<file path="src/rtl/prores_pkg.sv">
// Shared types for the size-patch write-back path: request struct, FSM states, byte select.
// Latency: n/a (types and pure functions only).
// Backpressure: n/a.
package prores_pkg;

    localparam int MAX_PATCH_BYTES = 4;

    typedef enum logic {
        IDLE  = 1'b0,
        WRITE = 1'b1
    } state_t;

    typedef struct packed {
        logic [31:0] addr;
        logic [31:0] val;
        logic [2:0]  size;
    } patch_req_t;

    // Byte k of an n-byte big-endian field; bits above n*8 never reach the output.
    function automatic logic [7:0] patch_byte(input logic [31:0] v,
                                              input logic [2:0]  n,
                                              input logic [2:0]  k);
        logic [1:0] sel;
        sel = 2'(n - k - 3'd1);
        return 8'(v >> {sel, 3'b000});
    endfunction

endpackage

</file>
<file path="src/rtl/patch_fifo.sv">
// Synchronous request FIFO of patch_req_t entries with occupancy count.
// Latency: pushed entry visible at pop_dat one cycle after the push edge.
// Backpressure: push while full is accepted only alongside a pop; otherwise ignored.
module patch_fifo
    import prores_pkg::*;
#(
    parameter int DEPTH = 8
) (
    input  logic                     clock,
    input  logic                     reset,
    input  logic                     push,
    input  patch_req_t               push_dat,
    input  logic                     pop,
    output patch_req_t               pop_dat,
    output logic                     full,
    output logic                     empty,
    output logic [$clog2(DEPTH):0]   count
);
    localparam int AW = $clog2(DEPTH);

    patch_req_t      mem [DEPTH];
    logic [AW-1:0]   wr_ptr;
    logic [AW-1:0]   rd_ptr;
    logic            do_push;
    logic            do_pop;

    assign empty   = (count == '0);
    assign full    = (count == (AW+1)'(DEPTH));
    assign do_pop  = pop && !empty;
    assign do_push = push && (!full || do_pop);
    assign pop_dat = mem[rd_ptr];

    always_ff @(posedge clock) begin
        if (do_push) begin
            mem[wr_ptr] <= push_dat;
        end
    end

    always_ff @(posedge clock or posedge reset) begin
        if (reset) begin
            wr_ptr <= '0;
            rd_ptr <= '0;
            count  <= '0;
        end else begin
            if (do_push) wr_ptr <= wr_ptr + 1'b1;
            if (do_pop)  rd_ptr <= rd_ptr + 1'b1;
            case ({do_push, do_pop})
                2'b10:   count <= count + 1'b1;
                2'b01:   count <= count - 1'b1;
                default: count <= count;
            endcase
        end
    end

endmodule

</file>
<file path="src/rtl/size_patch_writer.sv">
// Queues size-patch requests and writes each field big-endian, one byte per cycle.
// Latency: first byte strobed one cycle after the request edge when idle; n cycles per n-byte field.
// Backpressure: none upstream; a valid request meeting a full FIFO with no pop is dropped and flagged.
module size_patch_writer
    import prores_pkg::*;
#(
    parameter int DEPTH  = 8,
    parameter int ADDR_W = 13
) (
    input  logic              clock,
    input  logic              reset,
    input  logic [31:0]       offset_addr,
    input  logic [31:0]       val,
    input  logic [31:0]       byte_size,
    output logic              wr_en,
    output logic [ADDR_W-1:0] wr_addr,
    output logic [7:0]        wr_data,
    output logic              busy,
    output logic              overflow,
    output logic              bad_size
);
    localparam int CW = $clog2(DEPTH) + 1;

    state_t      state_q, state_d;
    patch_req_t  req, head, cur_q, cur_d, src;
    logic [2:0]  idx_q, idx_d, k;
    logic [CW-1:0] count;
    logic        req_vld, req_bad, push_acc;
    logic        full, empty, pop, emit, last, nonempty_d;

    assign req_vld  = (byte_size != 32'd0) && (byte_size <= 32'(MAX_PATCH_BYTES));
    assign req_bad  = (byte_size > 32'(MAX_PATCH_BYTES));
    assign req      = '{addr: offset_addr, val: val, size: byte_size[2:0]};
    assign push_acc = req_vld && (!full || pop);
    assign last     = (idx_q == cur_q.size - 3'd1);

    patch_fifo #(.DEPTH(DEPTH)) u_fifo (
        .clock    (clock),
        .reset    (reset),
        .push     (req_vld),
        .push_dat (req),
        .pop      (pop),
        .pop_dat  (head),
        .full     (full),
        .empty    (empty),
        .count    (count)
    );

    always_ff @(posedge clock or posedge reset) begin
        if (reset) state_q <= IDLE;
        else       state_q <= state_d;
    end

    always_comb begin
        state_d = state_q;
        case (state_q)
            IDLE:    if (!empty && head.size != 3'd1) state_d = WRITE;
            WRITE:   if (last && empty)               state_d = IDLE;
            default: state_d = IDLE;
        endcase
    end

    // Popping on the final byte lets the next field's byte 0 follow without a bubble.
    always_comb begin
        pop   = 1'b0;
        emit  = 1'b0;
        src   = cur_q;
        k     = idx_q;
        cur_d = cur_q;
        idx_d = idx_q;
        case (state_q)
            IDLE: begin
                if (!empty) begin
                    pop   = 1'b1;
                    emit  = 1'b1;
                    src   = head;
                    k     = 3'd0;
                    cur_d = head;
                    idx_d = 3'd1;
                end
            end
            WRITE: begin
                emit = 1'b1;
                if (!last) begin
                    idx_d = idx_q + 3'd1;
                end else if (!empty) begin
                    pop   = 1'b1;
                    cur_d = head;
                    idx_d = 3'd0;
                end
            end
            default: ;
        endcase
    end

    assign nonempty_d = push_acc || (!empty && !(pop && count == CW'(1)));

    always_ff @(posedge clock or posedge reset) begin
        if (reset) begin
            wr_en    <= 1'b0;
            wr_addr  <= '0;
            wr_data  <= '0;
            busy     <= 1'b0;
            overflow <= 1'b0;
            bad_size <= 1'b0;
            cur_q    <= '0;
            idx_q    <= '0;
        end else begin
            wr_en <= emit;
            if (emit) begin
                wr_addr <= ADDR_W'(src.addr + 32'(k));
                wr_data <= patch_byte(src.val, src.size, k);
            end
            busy     <= nonempty_d || (state_d == WRITE) || emit;
            overflow <= overflow | (req_vld & ~push_acc);
            bad_size <= bad_size | req_bad;
            cur_q    <= cur_d;
            idx_q    <= idx_d;
        end
    end

endmodule

</file>
<file path="config.mk">
export PLATFORM = ihp-sg13g2
export DESIGN_NAME = size_patch_writer
export DESIGN_NICKNAME = d
export VERILOG_FILES = /design/src/rtl/prores_pkg.sv /design/src/rtl/patch_fifo.sv /design/src/rtl/size_patch_writer.sv
export SDC_FILE = /design/constraint.sdc
export NUM_CORES = 1
export LEC_CHECK = 0
export BUFFER_PORTS_ARGS = -buffer_cell sg13g2_buf_2
export CORE_UTILIZATION = 50
export DETAILED_ROUTE_END_ITERATION = 6
export GPL_TIMING_DRIVEN = 0
export PLACE_DENSITY = 0.65
export SKIP_CTS_REPAIR_TIMING = 1
export SLEW_MARGIN = 20
export SYNTH_ARGS = -nofsm -noshare
export SYNTH_HDL_FRONTEND = slang
export SYNTH_HIERARCHICAL = 1
export SYNTH_SLANG_ARGS = --single-unit
</file>
<file path="constraint.sdc">
create_clock -name clock -period 3.45 [get_ports clock]
set_input_delay 1.035 -clock clock [delete_from_list [all_inputs] [get_ports clock]]
set_output_delay 1.035 -clock clock [all_outputs]
set_load 0.1 [all_outputs]
</file>
Word-level counts from Yosys, hierarchy flattened
Memory sizes are Yosys's and may differ from the RTL's.
Index checks and enable logic that the tools add are counted.
- register bits after elaboration: 106
- RAM bits: 536
- input bits: 98
- logic and storage cells: 78
- memories: 1
- memories (name ; depth ; bits a word ; read ports ; clocked after memory_dff ; write ports ; line ; source):
    u_fifo.mem ; 8 ; 67 ; 1 ; 0 ; 1 ; patch_fifo.sv:21 ; patch_req_t mem [DEPTH];
- $add $sub $neg: 9
- order comparisons: 2
- equal/unequal tests: 8
- shift-type cells: 1
- multiplexer cells: 19
- bitwise gates (word level): 5
- reductions and logical operators: 19
- operator list (cell ; number):
    $mux 67 ; 2
    $pmux 67 s2 ; 1
    $mux 48 ; 1
    $gt 32x3->1 const B ; 1
    $le 32x3->1 const B ; 1
    $reduce_bool 32->1 ; 1
    $shr 32x5->8 ; 1
    $add 13x3->13 ; 1
    $mux 3 ; 4
    $add 3x1->3 const B ; 3
    $logic_and 1x1->1 ; 8
    $pmux 4 s2 ; 1
    $mux 1 ; 6
    $pmux 1 s2 ; 3
    $pmux 3 s2 ; 1
    $logic_or 1x1->1 ; 5
    $add 4x1->4 const B ; 1
    $eq 4x1->1 const B ; 1
    $eq 4x4->1 const B ; 1
    $logic_not 4->1 ; 1
    $sub 4x1->4 const B ; 1
    $eq 3x3->1 ; 1
    $logic_not 1->1 ; 3
    $ne 3x1->1 const B ; 1
    11 further kinds ; 13

Logic depth before layout (Yosys ltp)
Gate-level depths: netlist (run 1).
- word-level depth: 10
- gate-level depth with buffers: 15

By module
Netlist (run 1), hierarchy kept.
- modules (own cells, without submodules) (module ; times used ; cells an instance ; area each (um2) ; sequential area each (um2)):
    patch_fifo ; 1 ; 1527 ; 46105.7 ; 26747.9
    size_patch_writer ; 1 ; 393 ; 7555.0 ; 3772.1

Least setup slack after synthesis (run 1)
Ideal clock, no wire load.
- path type: input -> register
- start point: input byte_size[17]
- end point: memory u_fifo/mem[0][0] (netlist name)
- arrival time: 2.368 ns
- setup slack: 0.960 ns
- cell stages on the path: 13
- buffers on the path: 5
- cell sequence: nor4_1 -> nand4_1 -> nor3_1 -> nand2b_1 -> inv_1 -> buf_2 -> nand2b_1 -> buf_2 -> nor4_1 -> buf_2 -> buf_8 -> buf_8 -> mux2_1
- cells in the longest elaborated chain, start to end: 5
- elaborated cells between the ends (all ways): 6
- classes of those cells: order compare (1); mux (2); reduce/logical (3)
- ends and longest elaborated chain (what ; line ; source):
    from (decl) ; size_patch_writer.sv:14 ; input logic [31:0] byte_size,
    $le 32x3->1 / $reduce_bool 32->1 (equally long branches) ; size_patch_writer.sv:31 ; assign req_vld = (byte_size != 32'd0) && (byte_size <= 32'(MAX_PATCH_BYTES));
    $logic_and 1x1->1 * ; size_patch_writer.sv:31 ;
    named net req_vld ; size_patch_writer.sv:28 ; logic req_vld, req_bad, push_acc;
    $logic_and 1x1->1 * ; patch_fifo.sv:30 ; assign do_push = push && (!full || do_pop);
    $mux 1 * ; patch_fifo.sv:34 ; if (do_push) begin
    $mux 1 (implied by the code) * ; patch_fifo.sv:35 ; mem[wr_ptr] <= push_dat;
    to (decl) ; patch_fifo.sv:21 ;
The timed path passes the listed nets; every way through them passes the cells marked *.

Final worst setup path (run 1)
- start point: input byte_size[14]
- end point: memory u_fifo/mem[0][19] (netlist name)
The elaborated chain is that of the path after synthesis.

==> results of run 1 <==
## per-layer routing
| metal | track usage (%) | vias to the layer above | part of all wire [%] | routed length [um] |
|---|---|---|---|---|
| Metal5 | 0 | - | 0 | 0 |
| Metal4 | 0 | 0 | 1.6 | 1230 |
| Metal3 | 16.5 | 181 | 47 | 36000 |
| Metal2 | 22.3 | 6147 | 51 | 38700 |
| Metal1 | - | 6883 | - | - |
## power groups by stage
stage	registers (uW)	clock network [uW]	logic (uW)
finish	7510	5080	418
global route	7510	5310	447
CTS	7510	5120	414
detailed placement	7570	0	413
global placement	7580	0	404
floorplan	7740	0	121
## final timing paths
check,startpoint,to
min,wr_addr[9]$_DFFE_PP0P_,wr_addr[9]$_DFFE_PP0P_
max in group asynchronous,reset,cur_q[10]$_DFFE_PP0P_
max reg2reg,u_fifo/count[0]$_DFFE_PP0P_,u_fifo/mem[6][39]$_DFFE_PP_
min in group asynchronous,reset,u_fifo/count[3]$_DFFE_PP0P_
max,byte_size[14],u_fifo/mem[0][19]$_DFFE_PP_
min reg2reg,wr_addr[9]$_DFFE_PP0P_,wr_addr[9]$_DFFE_PP0P_
## cells in the final DEF, fill, tap and decap left out
cell	n
xnor2_1	11
a22oi_1	3
nor2_1	19
nand3_1	12
buf_2	84
nand4_1	5
a21oi_1	7
buf_1	175
mux2_1	502
nor2_2	2
or3_2	1
nand2_2	1
nand3b_1	1
nand2b_2	1
nor3_1	16
and4_1	1
nor2b_1	4
a221oi_1	20
or3_1	2
mux2_2	1
o21ai_1	58
buf_4	28
nor4_2	1
dfrbpq_1	471
buf_16	101
nand2b_1	16
buf_8	19
nor4_1	11
nor2b_2	1
inv_1	25
xor2_1	10
nand2_1	31
and2_1	6
tiehi	384
or2_1	5
mux4_1	96
and3_1	12
## registers in the layout (all words and copies together) (netlist names), 3 cells and up
name / flops
u_fifo/rd_ptr: 3
idx_q: 3
wr_data: 8
u_fifo/wr_ptr: 3
u_fifo/mem: 384
wr_addr: 13
cur_q: 48
u_fifo/count: 4
## per-stage QoR
| step | std cells | hold slack (ns) | power, uW | cell area (um^2) |
|---|---|---|---|---|
| 3_3_place_gp | 1971 | 0.300 | 7980 | 44500 |
| 4_1_cts | 2143 | 0.307 | 13000 | 48800 |
| 2_1_floorplan | 1913 | 0.287 | 7860 | 44000 |
| 3_5_place_dp | 2061 | 0.300 | 7980 | 45200 |
| 5_1_grt | 2143 | 0.319 | 13300 | 48800 |
| 6_report | 2143 | 0.307 | 13000 | 48800 |
## worst min-delay path, delay by kind of cell (launching register included)
kind             cells  cell delay, ns
flip-flops           1            0.19
AO/OA/AOI/OAI        1            0.04
AND/OR/NAND/NOR      1            0.04
## cell type report
class	instances	area share (%)
Clock buffer	81	7.52
Multi-Input combinational cell	856	31.5
Clock inverter	1	0.0111
Sequential cell	471	47.2
Inverter	24	0.267
Buffer	178	5.35
Tie cell	384	5.71
Timing Repair Buffer	148	2.42
==> summary.md, run 1 <==
| Metric | Value |
|---|---|
| Sum Neg Setup Slack | 0 ns |
| Net Switching | 2050 uW |
| Footprint of the multi-input gates | 0.0154 mm^2 |
| Clk network pwr share | 39.1% |
| Ports | 123 |
| CP dominant cell by count | buf_2 |
| Slowest cell on crit path | nor3_1 |
| Buffers & Inverters on Critical Path | 9 |
| Worst-Margin Slew | 0.612 ns |
| Util after Layout | 60.1% |
| Layout cell share with drive strength beyond 1 | 11.2% |
| Core area | 0.0812 mm^2 |
| Failing checks | max-fanout violations |
| Min cycle time layout | 3.14 ns |
| I/O Buffers | 58 |
| Kind of cell adding the most delay to the critical path | buffers and inverters |
| CP Depth | 16 |
| LEAKAGE | 2.41 uW |
| CP endpoint kind | register |
| Overall global routing resource usage | 9.57% |
| Fin crit share | 91.0% |
| GP Congestion | 0.461 |
| Largest net degree at the start of global routing | 17 |
| DRC | 0 |
| Post-DRT Antenna Nets | 0 |
| Chip height | 322 um |
| HPWL Detailed | 56900 um |
| Initial DRC Count | 645 |
| Final setup margin | 0.310 ns |
| Drt wl/cell | 35.4 um |
| Final Hold Viols | 0 |
| Fin Clk Skew | 0.0107 ns |
| Reg2Reg Depth | 17 |
| Vias in the first global route | 14484 |
| # fillers | 3771 |
| Placement Setup Slack | -0.350 ns |
| Global-route wire length before repair | 113000 um |
| Starting Density | 50.7% |
| Worst hold path class | reg -> reg |
| Cell row count | 75 |
| Synthesized area | 0.0412 mm^2 |
| Critical-path maximum fanout | 8 |
| Clock sinks | 471 |
| WS Path Type | in -> reg |
| RSZ-0062 raised after global routing | no |
| Mapped Cells | 1530 |
| Synthesis warning total | 4 |
| Max-slew violation count | 0 |
| Pwr dens | 266 mW/mm^2 |
| Number of max-fanout violations in the final report | 1 |
| Max Root-Sink Buffers | 3 |
| Antenna violations before repair | 0 |
| N_diodes | 0 |
| CTS tree | done |
| Avg Cell Area, Syn | 26.9 um^2 |
| VDD IR max | 4080 uV |
| Sw Share | 15.8% |
| R2R setup slack | 0.34 ns |
| CP peak stage delay | 0.25 ns |
| Worst-Skew Late Latency | 0.32 ns |
| Die Wd | 322 um |
| TritonCTS buffer count | 76 |
| Drt pass-1 iters | 5 |
| Outcome | complete, but fails checks |
| CP Launch Type | input pin |
| Max cap viols | 0 |
| Final net count | 2237 |
| Max Freq | 0.318 GHz |
| Root Driver | buf_16 |
| Seq pwr share | 57.7% |
| WL final | 76000 um |
| CP cell instances | buf_2, nor4_1, nand4_1, nor3_1, nand2b_1, inv_1, buf_2, nand2b_1, buf_2, nor4_1, buf_2, buf_8, buf_2, buf_8, buf_2, mux2_1 |
| Htree depth | 4 |
| Layout area overhead | 18.5% |
| Required time of the critical path | 3.64 ns |
| Total Die Area | 0.104 mm^2 |
| Worst relative slew slack | 75.6% |
| Vias | 13211 |
| Clk slew on worst S/H paths | 0.02 ns |
| Number of well taps | 0 |
| Vias/cell | 6.16 |
| Share of power burned in combinational logic | 3.2% |
| GRT Residual Overflow | 0 |
| Crit path DAT | 3.33 ns |
| Final-report setup violation count | 0 |
| Sequential Area | 0.0231 mm^2 |
| Cell-internal power | 11000 uW |
| Worst Hold Depth | 2 |
No activity file was read; power rests on OpenSTA's default activity.
==> run 2, diff against run 1 <==
CORE_MARGIN = 25   (was not set)
clock period = 3.1 ns   (was 3.45 ns; I/O delays follow)
==> summary.md, run 2 (same netlist as run 1, synthesis figures left out) <==
| Metric | Value |
|---|---|
| LEAKAGE | 2.40 uW (-0.16%) |
| CTS tree | done |
| Clock sinks | 471 (unchanged) |
| Vias in the first global route | 14408 (-0.52%) |
| Max cap viols | 0 (unchanged) |
| Failing checks | max-fanout violations |
| Final-report setup violation count | 0 (unchanged) |
| CP endpoint kind | register |
| Largest net degree at the start of global routing | 17 (unchanged) |
| Worst Hold Depth | 2 (unchanged) |
| Min cycle time layout | 2.88 ns |
| TritonCTS buffer count | 76 (unchanged) |
| Overall global routing resource usage | 8.81% (-0.76 points) |
| Chip height | 337 um (+4.7%) |
| CP Launch Type | register |
| DRC | 0 (unchanged) |
| Worst relative slew slack | 73.1% (-2.5 points) |
| Final net count | 2237 (unchanged) |
| RSZ-0062 raised after global routing | no |
| Fin crit share | 93.1% |
| Initial DRC Count | 613 (-5.0%) |
| Layout cell share with drive strength beyond 1 | 11.4% (+0.23 points) |
| Drt wl/cell | 35.8 um (+1.0%) |
| Max-slew violation count | 0 (unchanged) |
| Global-route wire length before repair | 113000 um (+0.45%) |
| HPWL Detailed | 57900 um (+1.8%) |
| Largest register FFs | 384 (unchanged) |
| Dpl cells | 2061 (unchanged) |
| N_diodes | 0 (unchanged) |
| Starting Density | 50.7% (unchanged) |
| Crit path DAT | 3.08 ns (-0.25 ns) |
| GRT Residual Overflow | 0 (unchanged) |
| Post-DRT Antenna Nets | 0 (unchanged) |
| WL final | 76700 um (+1.0%) |
| Required time of the critical path | 3.29 ns (-0.35 ns) |
| Reg2Reg Depth | 17 (unchanged) |
| Clk slew on worst S/H paths | 0.02 ns (about the same) |
| Reg with most FFs | u_fifo/mem |
| Die Wd | 337 um (+4.7%) |
| Root Driver | buf_16 |
| Hold WS | 0.311 ns (+0.00402 ns) |
| Final Non-Filler Cells | 2143 (unchanged) |
| Outcome | complete, but fails checks |
| Fin Clk Skew | 0.00862 ns (-0.00209 ns) |
| VDD IR max | 5960 uV (+46%) |
| Worst-Margin Slew | 0.675 ns (+0.0621 ns) |
| WS Path Type | reg -> reg |
| Commonest non-fill, non-tap cell in the layout | mux2_1 |
| Worst hold path class | reg -> reg |
| Commonest non-fill, non-tap cells in the layout | mux2_1, dfrbpq_1, tiehi |
| PnR Total Power | 14500 uW (+11%) |
| Util after Layout | 60.2% (about the same) |
| Vias/cell | 6.12 (-0.77%) |
| Final Hold Viols | 0 (unchanged) |
| Max Root-Sink Buffers | 3 (unchanged) |
| Core area | 0.0812 mm^2 (unchanged) |
| Htree depth | 4 (unchanged) |
| Cell row count | 75 (unchanged) |
| Max Freq | 0.347 GHz |
| Number of well taps | 0 (unchanged) |
| Number of max-fanout violations in the final report | 1 (unchanged) |
| I/O Buffers | 58 (unchanged) |
| Layout area overhead | 18.6% (about the same) |
| Worst-Skew Late Latency | 0.32 ns (about the same) |
| Vias | 13109 (-0.77%) |
| GP Congestion | 0.521 (+13%) |
| Drt pass-1 iters | 5 (unchanged) |
| Pwr dens | 296 mW/mm^2 (+11%) |
| Biggest regs | u_fifo/mem x384, cur_q x48, wr_addr x13 |
| Ports | 123 (unchanged) |
| Antenna violations before repair | 0 (unchanged) |
| Total Die Area | 0.114 mm^2 (+9.5%) |
| Critical-path maximum fanout | 8 (unchanged) |
[run 2: final timing paths]
kind | startpoint | to | slack [ns]
worst max-delay path | u_fifo/count[0]$_DFFE_PP0P_ | u_fifo/mem[2][41]$_DFFE_PP_ | 0.22
worst min-delay path | wr_addr[9]$_DFFE_PP0P_ | wr_addr[9]$_DFFE_PP0P_ | 0.31
worst max register to register | u_fifo/count[0]$_DFFE_PP0P_ | u_fifo/mem[2][41]$_DFFE_PP_ | 0.22
worst min register to register | wr_addr[9]$_DFFE_PP0P_ | wr_addr[9]$_DFFE_PP0P_ | 0.31
max in group asynchronous | reset | cur_q[22]$_DFFE_PP0P_ | 1.34
min in group asynchronous | reset | u_fifo/count[3]$_DFFE_PP0P_ | 0.90
[run 2: metal layers]
layer | wire length (um) | track usage, % | vias to the layer above
Metal1 | - | - | 6870
Metal3 | 36800 | 15.3 | 161
Metal5 | 46 | 0 | -
Metal2 | 38900 | 20.4 | 6071
Metal4 | 1030 | 0 | 7
[run 2: cell type report]
class	count	area, um^2
Fill cell	3782	32400
Sequential cell	471	23100
Multi-Input combinational cell	856	15400
Clock buffer	81	3670
Tie cell	384	2790
Buffer	178	2610
Timing Repair Buffer	148	1190
Inverter	24	131
Clock inverter	1	5.44
[run 2: critical path, stage by stage, from the launching register on]
cell and delay, ns:
dfrbpq_1 0.17, buf_2 0.08, buf_1 0.14, nor4_2 0.23, buf_8 0.13, buf_1 0.21
nor2_2 0.17, buf_8 0.11, buf_1 0.11, nor4_2 0.25, buf_8 0.14, buf_1 0.15
nor3_1 0.08, buf_4 0.11, buf_16 0.10, buf_16 0.08, buf_1 0.26, mux2_1 0.20
[run 2: per-stage QoR]
step | cell area [um^2] | TNS [ns] | setup slack (ns)
final | 48900 | 0 | 0.215
after global routing | 48900 | 0 | 0.000848
after CTS | 48800 | -2.28 | -0.227
after detailed placement | 45200 | -40.47 | -0.580
after global placement | 44500 | -0.125 | -0.00865
after floorplan | 44000 | 0 | 0.624
[run 2: power by group]
part	internal, uW	switching [uW]
registers	8310	48.4
clock network	3790	1860
logic	86.1	381
total	12200	2290
==> run 3, diff against run 2 <==
clock period = 2.84 ns   (was 3.1 ns; I/O delays follow)
==> summary.md, run 3 (same netlist as run 1, synthesis figures left out) <==
| Metric | Value |
|---|---|
| Drt pass-1 iters | 5 (unchanged) |
| GP Congestion | 0.521 (unchanged) |
| Clock sinks | 471 (unchanged) |
| Root Driver | buf_16 |
| Final-report setup violation count | 0 (unchanged) |
| Max-slew violation count | 0 (unchanged) |
| Seq pwr share | 57.7% (about the same) |
| Number of well taps | 0 (unchanged) |
| Biggest regs | u_fifo/mem x384, cur_q x48, wr_addr x13 |
| Max Freq | 0.376 GHz |
| Max cap viols | 0 (unchanged) |
| DRC | 0 (unchanged) |
| VDD IR max | 6490 uV (+8.8%) |
| Drt wl/cell | 35.8 um (about the same) |
| Initial DRC Count | 593 (-3.3%) |
| Global-route wire length before repair | 113000 um (unchanged) |
| CTS tree | done |
| Cell row count | 75 (unchanged) |
| Buffers & Inverters on Critical Path | 9 (-3) |
| Kind of cell adding the most delay to the critical path | buffers and inverters |
| Share of power burned in combinational logic | 3.2% (about the same) |
| Fin crit share | 93.5% |
| Worst hold path class | reg -> reg |
| Area after DPL | 0.0452 mm^2 (unchanged) |
| Worst-Margin Slew | 0.671 ns (-0.00399 ns) |
| Layout cell share with drive strength beyond 1 | 12.2% (+0.77 points) |
| Max Root-Sink Buffers | 3 (unchanged) |
| Starting Density | 50.7% (unchanged) |
| Clk network pwr share | 39.0% (about the same) |
| Core area | 0.0812 mm^2 (unchanged) |
| Vias/cell | 6.12 (about the same) |
| Net Switching | 2500 uW (+9.2%) |
| Util after Layout | 60.2% (+0.087 points) |
| Min cycle time layout | 2.66 ns |
| GRT Residual Overflow | 0 (unchanged) |
| Reg with most FFs | u_fifo/mem |
| LEAKAGE | 2.40 uW (about the same) |
| CP peak stage delay | 0.20 ns (-0.06 ns) |
| N_diodes | 0 (unchanged) |
| Layout area overhead | 18.8% |
| Ports | 123 (unchanged) |
| Crit path DAT | 2.85 ns (-0.23 ns) |
| Htree depth | 4 (unchanged) |
| Post-DRT Antenna Nets | 0 (unchanged) |
| Overall global routing resource usage | 8.81% (unchanged) |
| Failing checks | max-fanout violations |
| Worst relative slew slack | 73.3% (+0.16 points) |
| Vias in the first global route | 14408 (unchanged) |
| RSZ-0062 raised after global routing | no |
| Die Wd | 337 um (unchanged) |
| Slowest cell on crit path | mux2_1 |
| # fillers | 3776 (-0.16%) |
| Critical-path maximum fanout | 8 (unchanged) |
| Clk slew on worst S/H paths | 0.02 ns (about the same) |
| Number of max-fanout violations in the final report | 1 (unchanged) |
| Commonest non-fill, non-tap cells in the layout | mux2_1, dfrbpq_1, tiehi |
| Total Die Area | 0.114 mm^2 (unchanged) |
| TritonCTS buffer count | 76 (unchanged) |
| CP dominant cell by count | buf_2 |
| Hold WS | 0.310 ns (-0.000782 ns) |
| CP Launch Type | input pin |
| Worst-Skew Late Latency | 0.32 ns (about the same) |
| Vias | 13142 (+0.25%) |
| Final net count | 2241 (+0.18%) |
| Sum Neg Setup Slack | 0 ns (unchanged) |
| Chip height | 337 um (unchanged) |
| Pwr dens | 323 mW/mm^2 (+9.0%) |
| Cell-internal power | 13300 uW (+9.2%) |
| Required time of the critical path | 3.03 ns (-0.26 ns) |
| WL final | 76900 um (+0.15%) |
| WS Path Type | in -> reg |
| Commonest non-fill, non-tap cell in the layout | mux2_1 |
| I/O Buffers | 58 (unchanged) |
| Outcome | complete, but fails checks |
| CP cell instances | buf_2, nor4_1, nand4_1, nor3_2, nand2b_2, inv_1, buf_2, nand2b_1, buf_2, nor4_1, buf_2, buf_8, buf_4, buf_8, buf_2, mux2_1 |
| Sw Share | 15.8% (about the same) |
| Antenna violations before repair | 0 (unchanged) |
| Largest register FFs | 384 (unchanged) |
| Final Hold Viols | 0 (unchanged) |
| HPWL Detailed | 57900 um (unchanged) |
| CP endpoint kind | register |
| Fin Clk Skew | 0.00861 ns (-0.0000121 ns) |
| Fin area | 0.0489 mm^2 (+0.14%) |
| Largest net degree at the start of global routing | 17 (unchanged) |
## run 3: cell type report
cell class | count | area [um^2] | share of cell area, %
clock inverter | 1 | 5.44 | 0.0111
timing repair buffer | 152 | 1260 | 2.57
buffer | 178 | 2610 | 5.33
clock buffer | 81 | 3670 | 7.51
inverter | 24 | 131 | 0.267
sequential | 471 | 23100 | 47.1
tie | 384 | 2790 | 5.69
multi-input combinational | 856 | 15400 | 31.5
## run 3: final timing paths
path | slack, ns | cells after the start | end | from
worst max-delay path | 0.18 | 16 | u_fifo/mem[0][19]$_DFFE_PP_ | byte_size[13]
worst min-delay path | 0.31 | 2 | wr_addr[9]$_DFFE_PP0P_ | wr_addr[9]$_DFFE_PP0P_
worst max register to register | 0.18 | 17 | u_fifo/mem[2][32]$_DFFE_PP_ | idx_q[1]$_DFFE_PP0P_
worst min register to register | 0.31 | 2 | wr_addr[9]$_DFFE_PP0P_ | wr_addr[9]$_DFFE_PP0P_
max in group asynchronous | 1.18 | 6 | cur_q[22]$_DFFE_PP0P_ | reset
min in group asynchronous | 0.82 | 2 | u_fifo/count[3]$_DFFE_PP0P_ | reset
## run 3: stage by stage
step / power, uW / cells / worst slack, ns
after global routing: 16200 / 2147 / 0.00185
after detailed placement: 9700 / 2061 / -0.762
after CTS: 15900 / 2143 / -0.409
after global placement: 9700 / 1971 / -0.191
final: 15800 / 2147 / 0.183
after floorplan: 9550 / 1913 / 0.442
## run 3: metal layers
metal	routed length (um)	up-vias	GRT usage (%)
Metal1	-	6873	-
Metal2	39000	6122	20.4
Metal3	36900	143	15.3
Metal4	911	4	0
Metal5	30	-	0
## run 3: power by group through the flow
stage	logic, uW	clock network [uW]	registers [uW]
CTS	506	6220	9130
global placement	493	0	9200
floorplan	147	0	9410
global route	549	6470	9130
detailed placement	504	0	9200
finish	511	6170	9120
## run 3: worst reg2reg max path, stage delays in order, from the launching register on
cell and delay, ns:
dfrbpq_1 0.18, buf_8 0.07, buf_1 0.16, xnor2_1 0.16
and2_1 0.12, a221oi_1 0.07, buf_4 0.11, nor2_2 0.16
buf_8 0.13, buf_1 0.13, nor4_2 0.08, buf_8 0.08
buf_1 0.14, nor3_1 0.14, buf_4 0.16, buf_4 0.12
buf_1 0.29, mux2_1 0.24
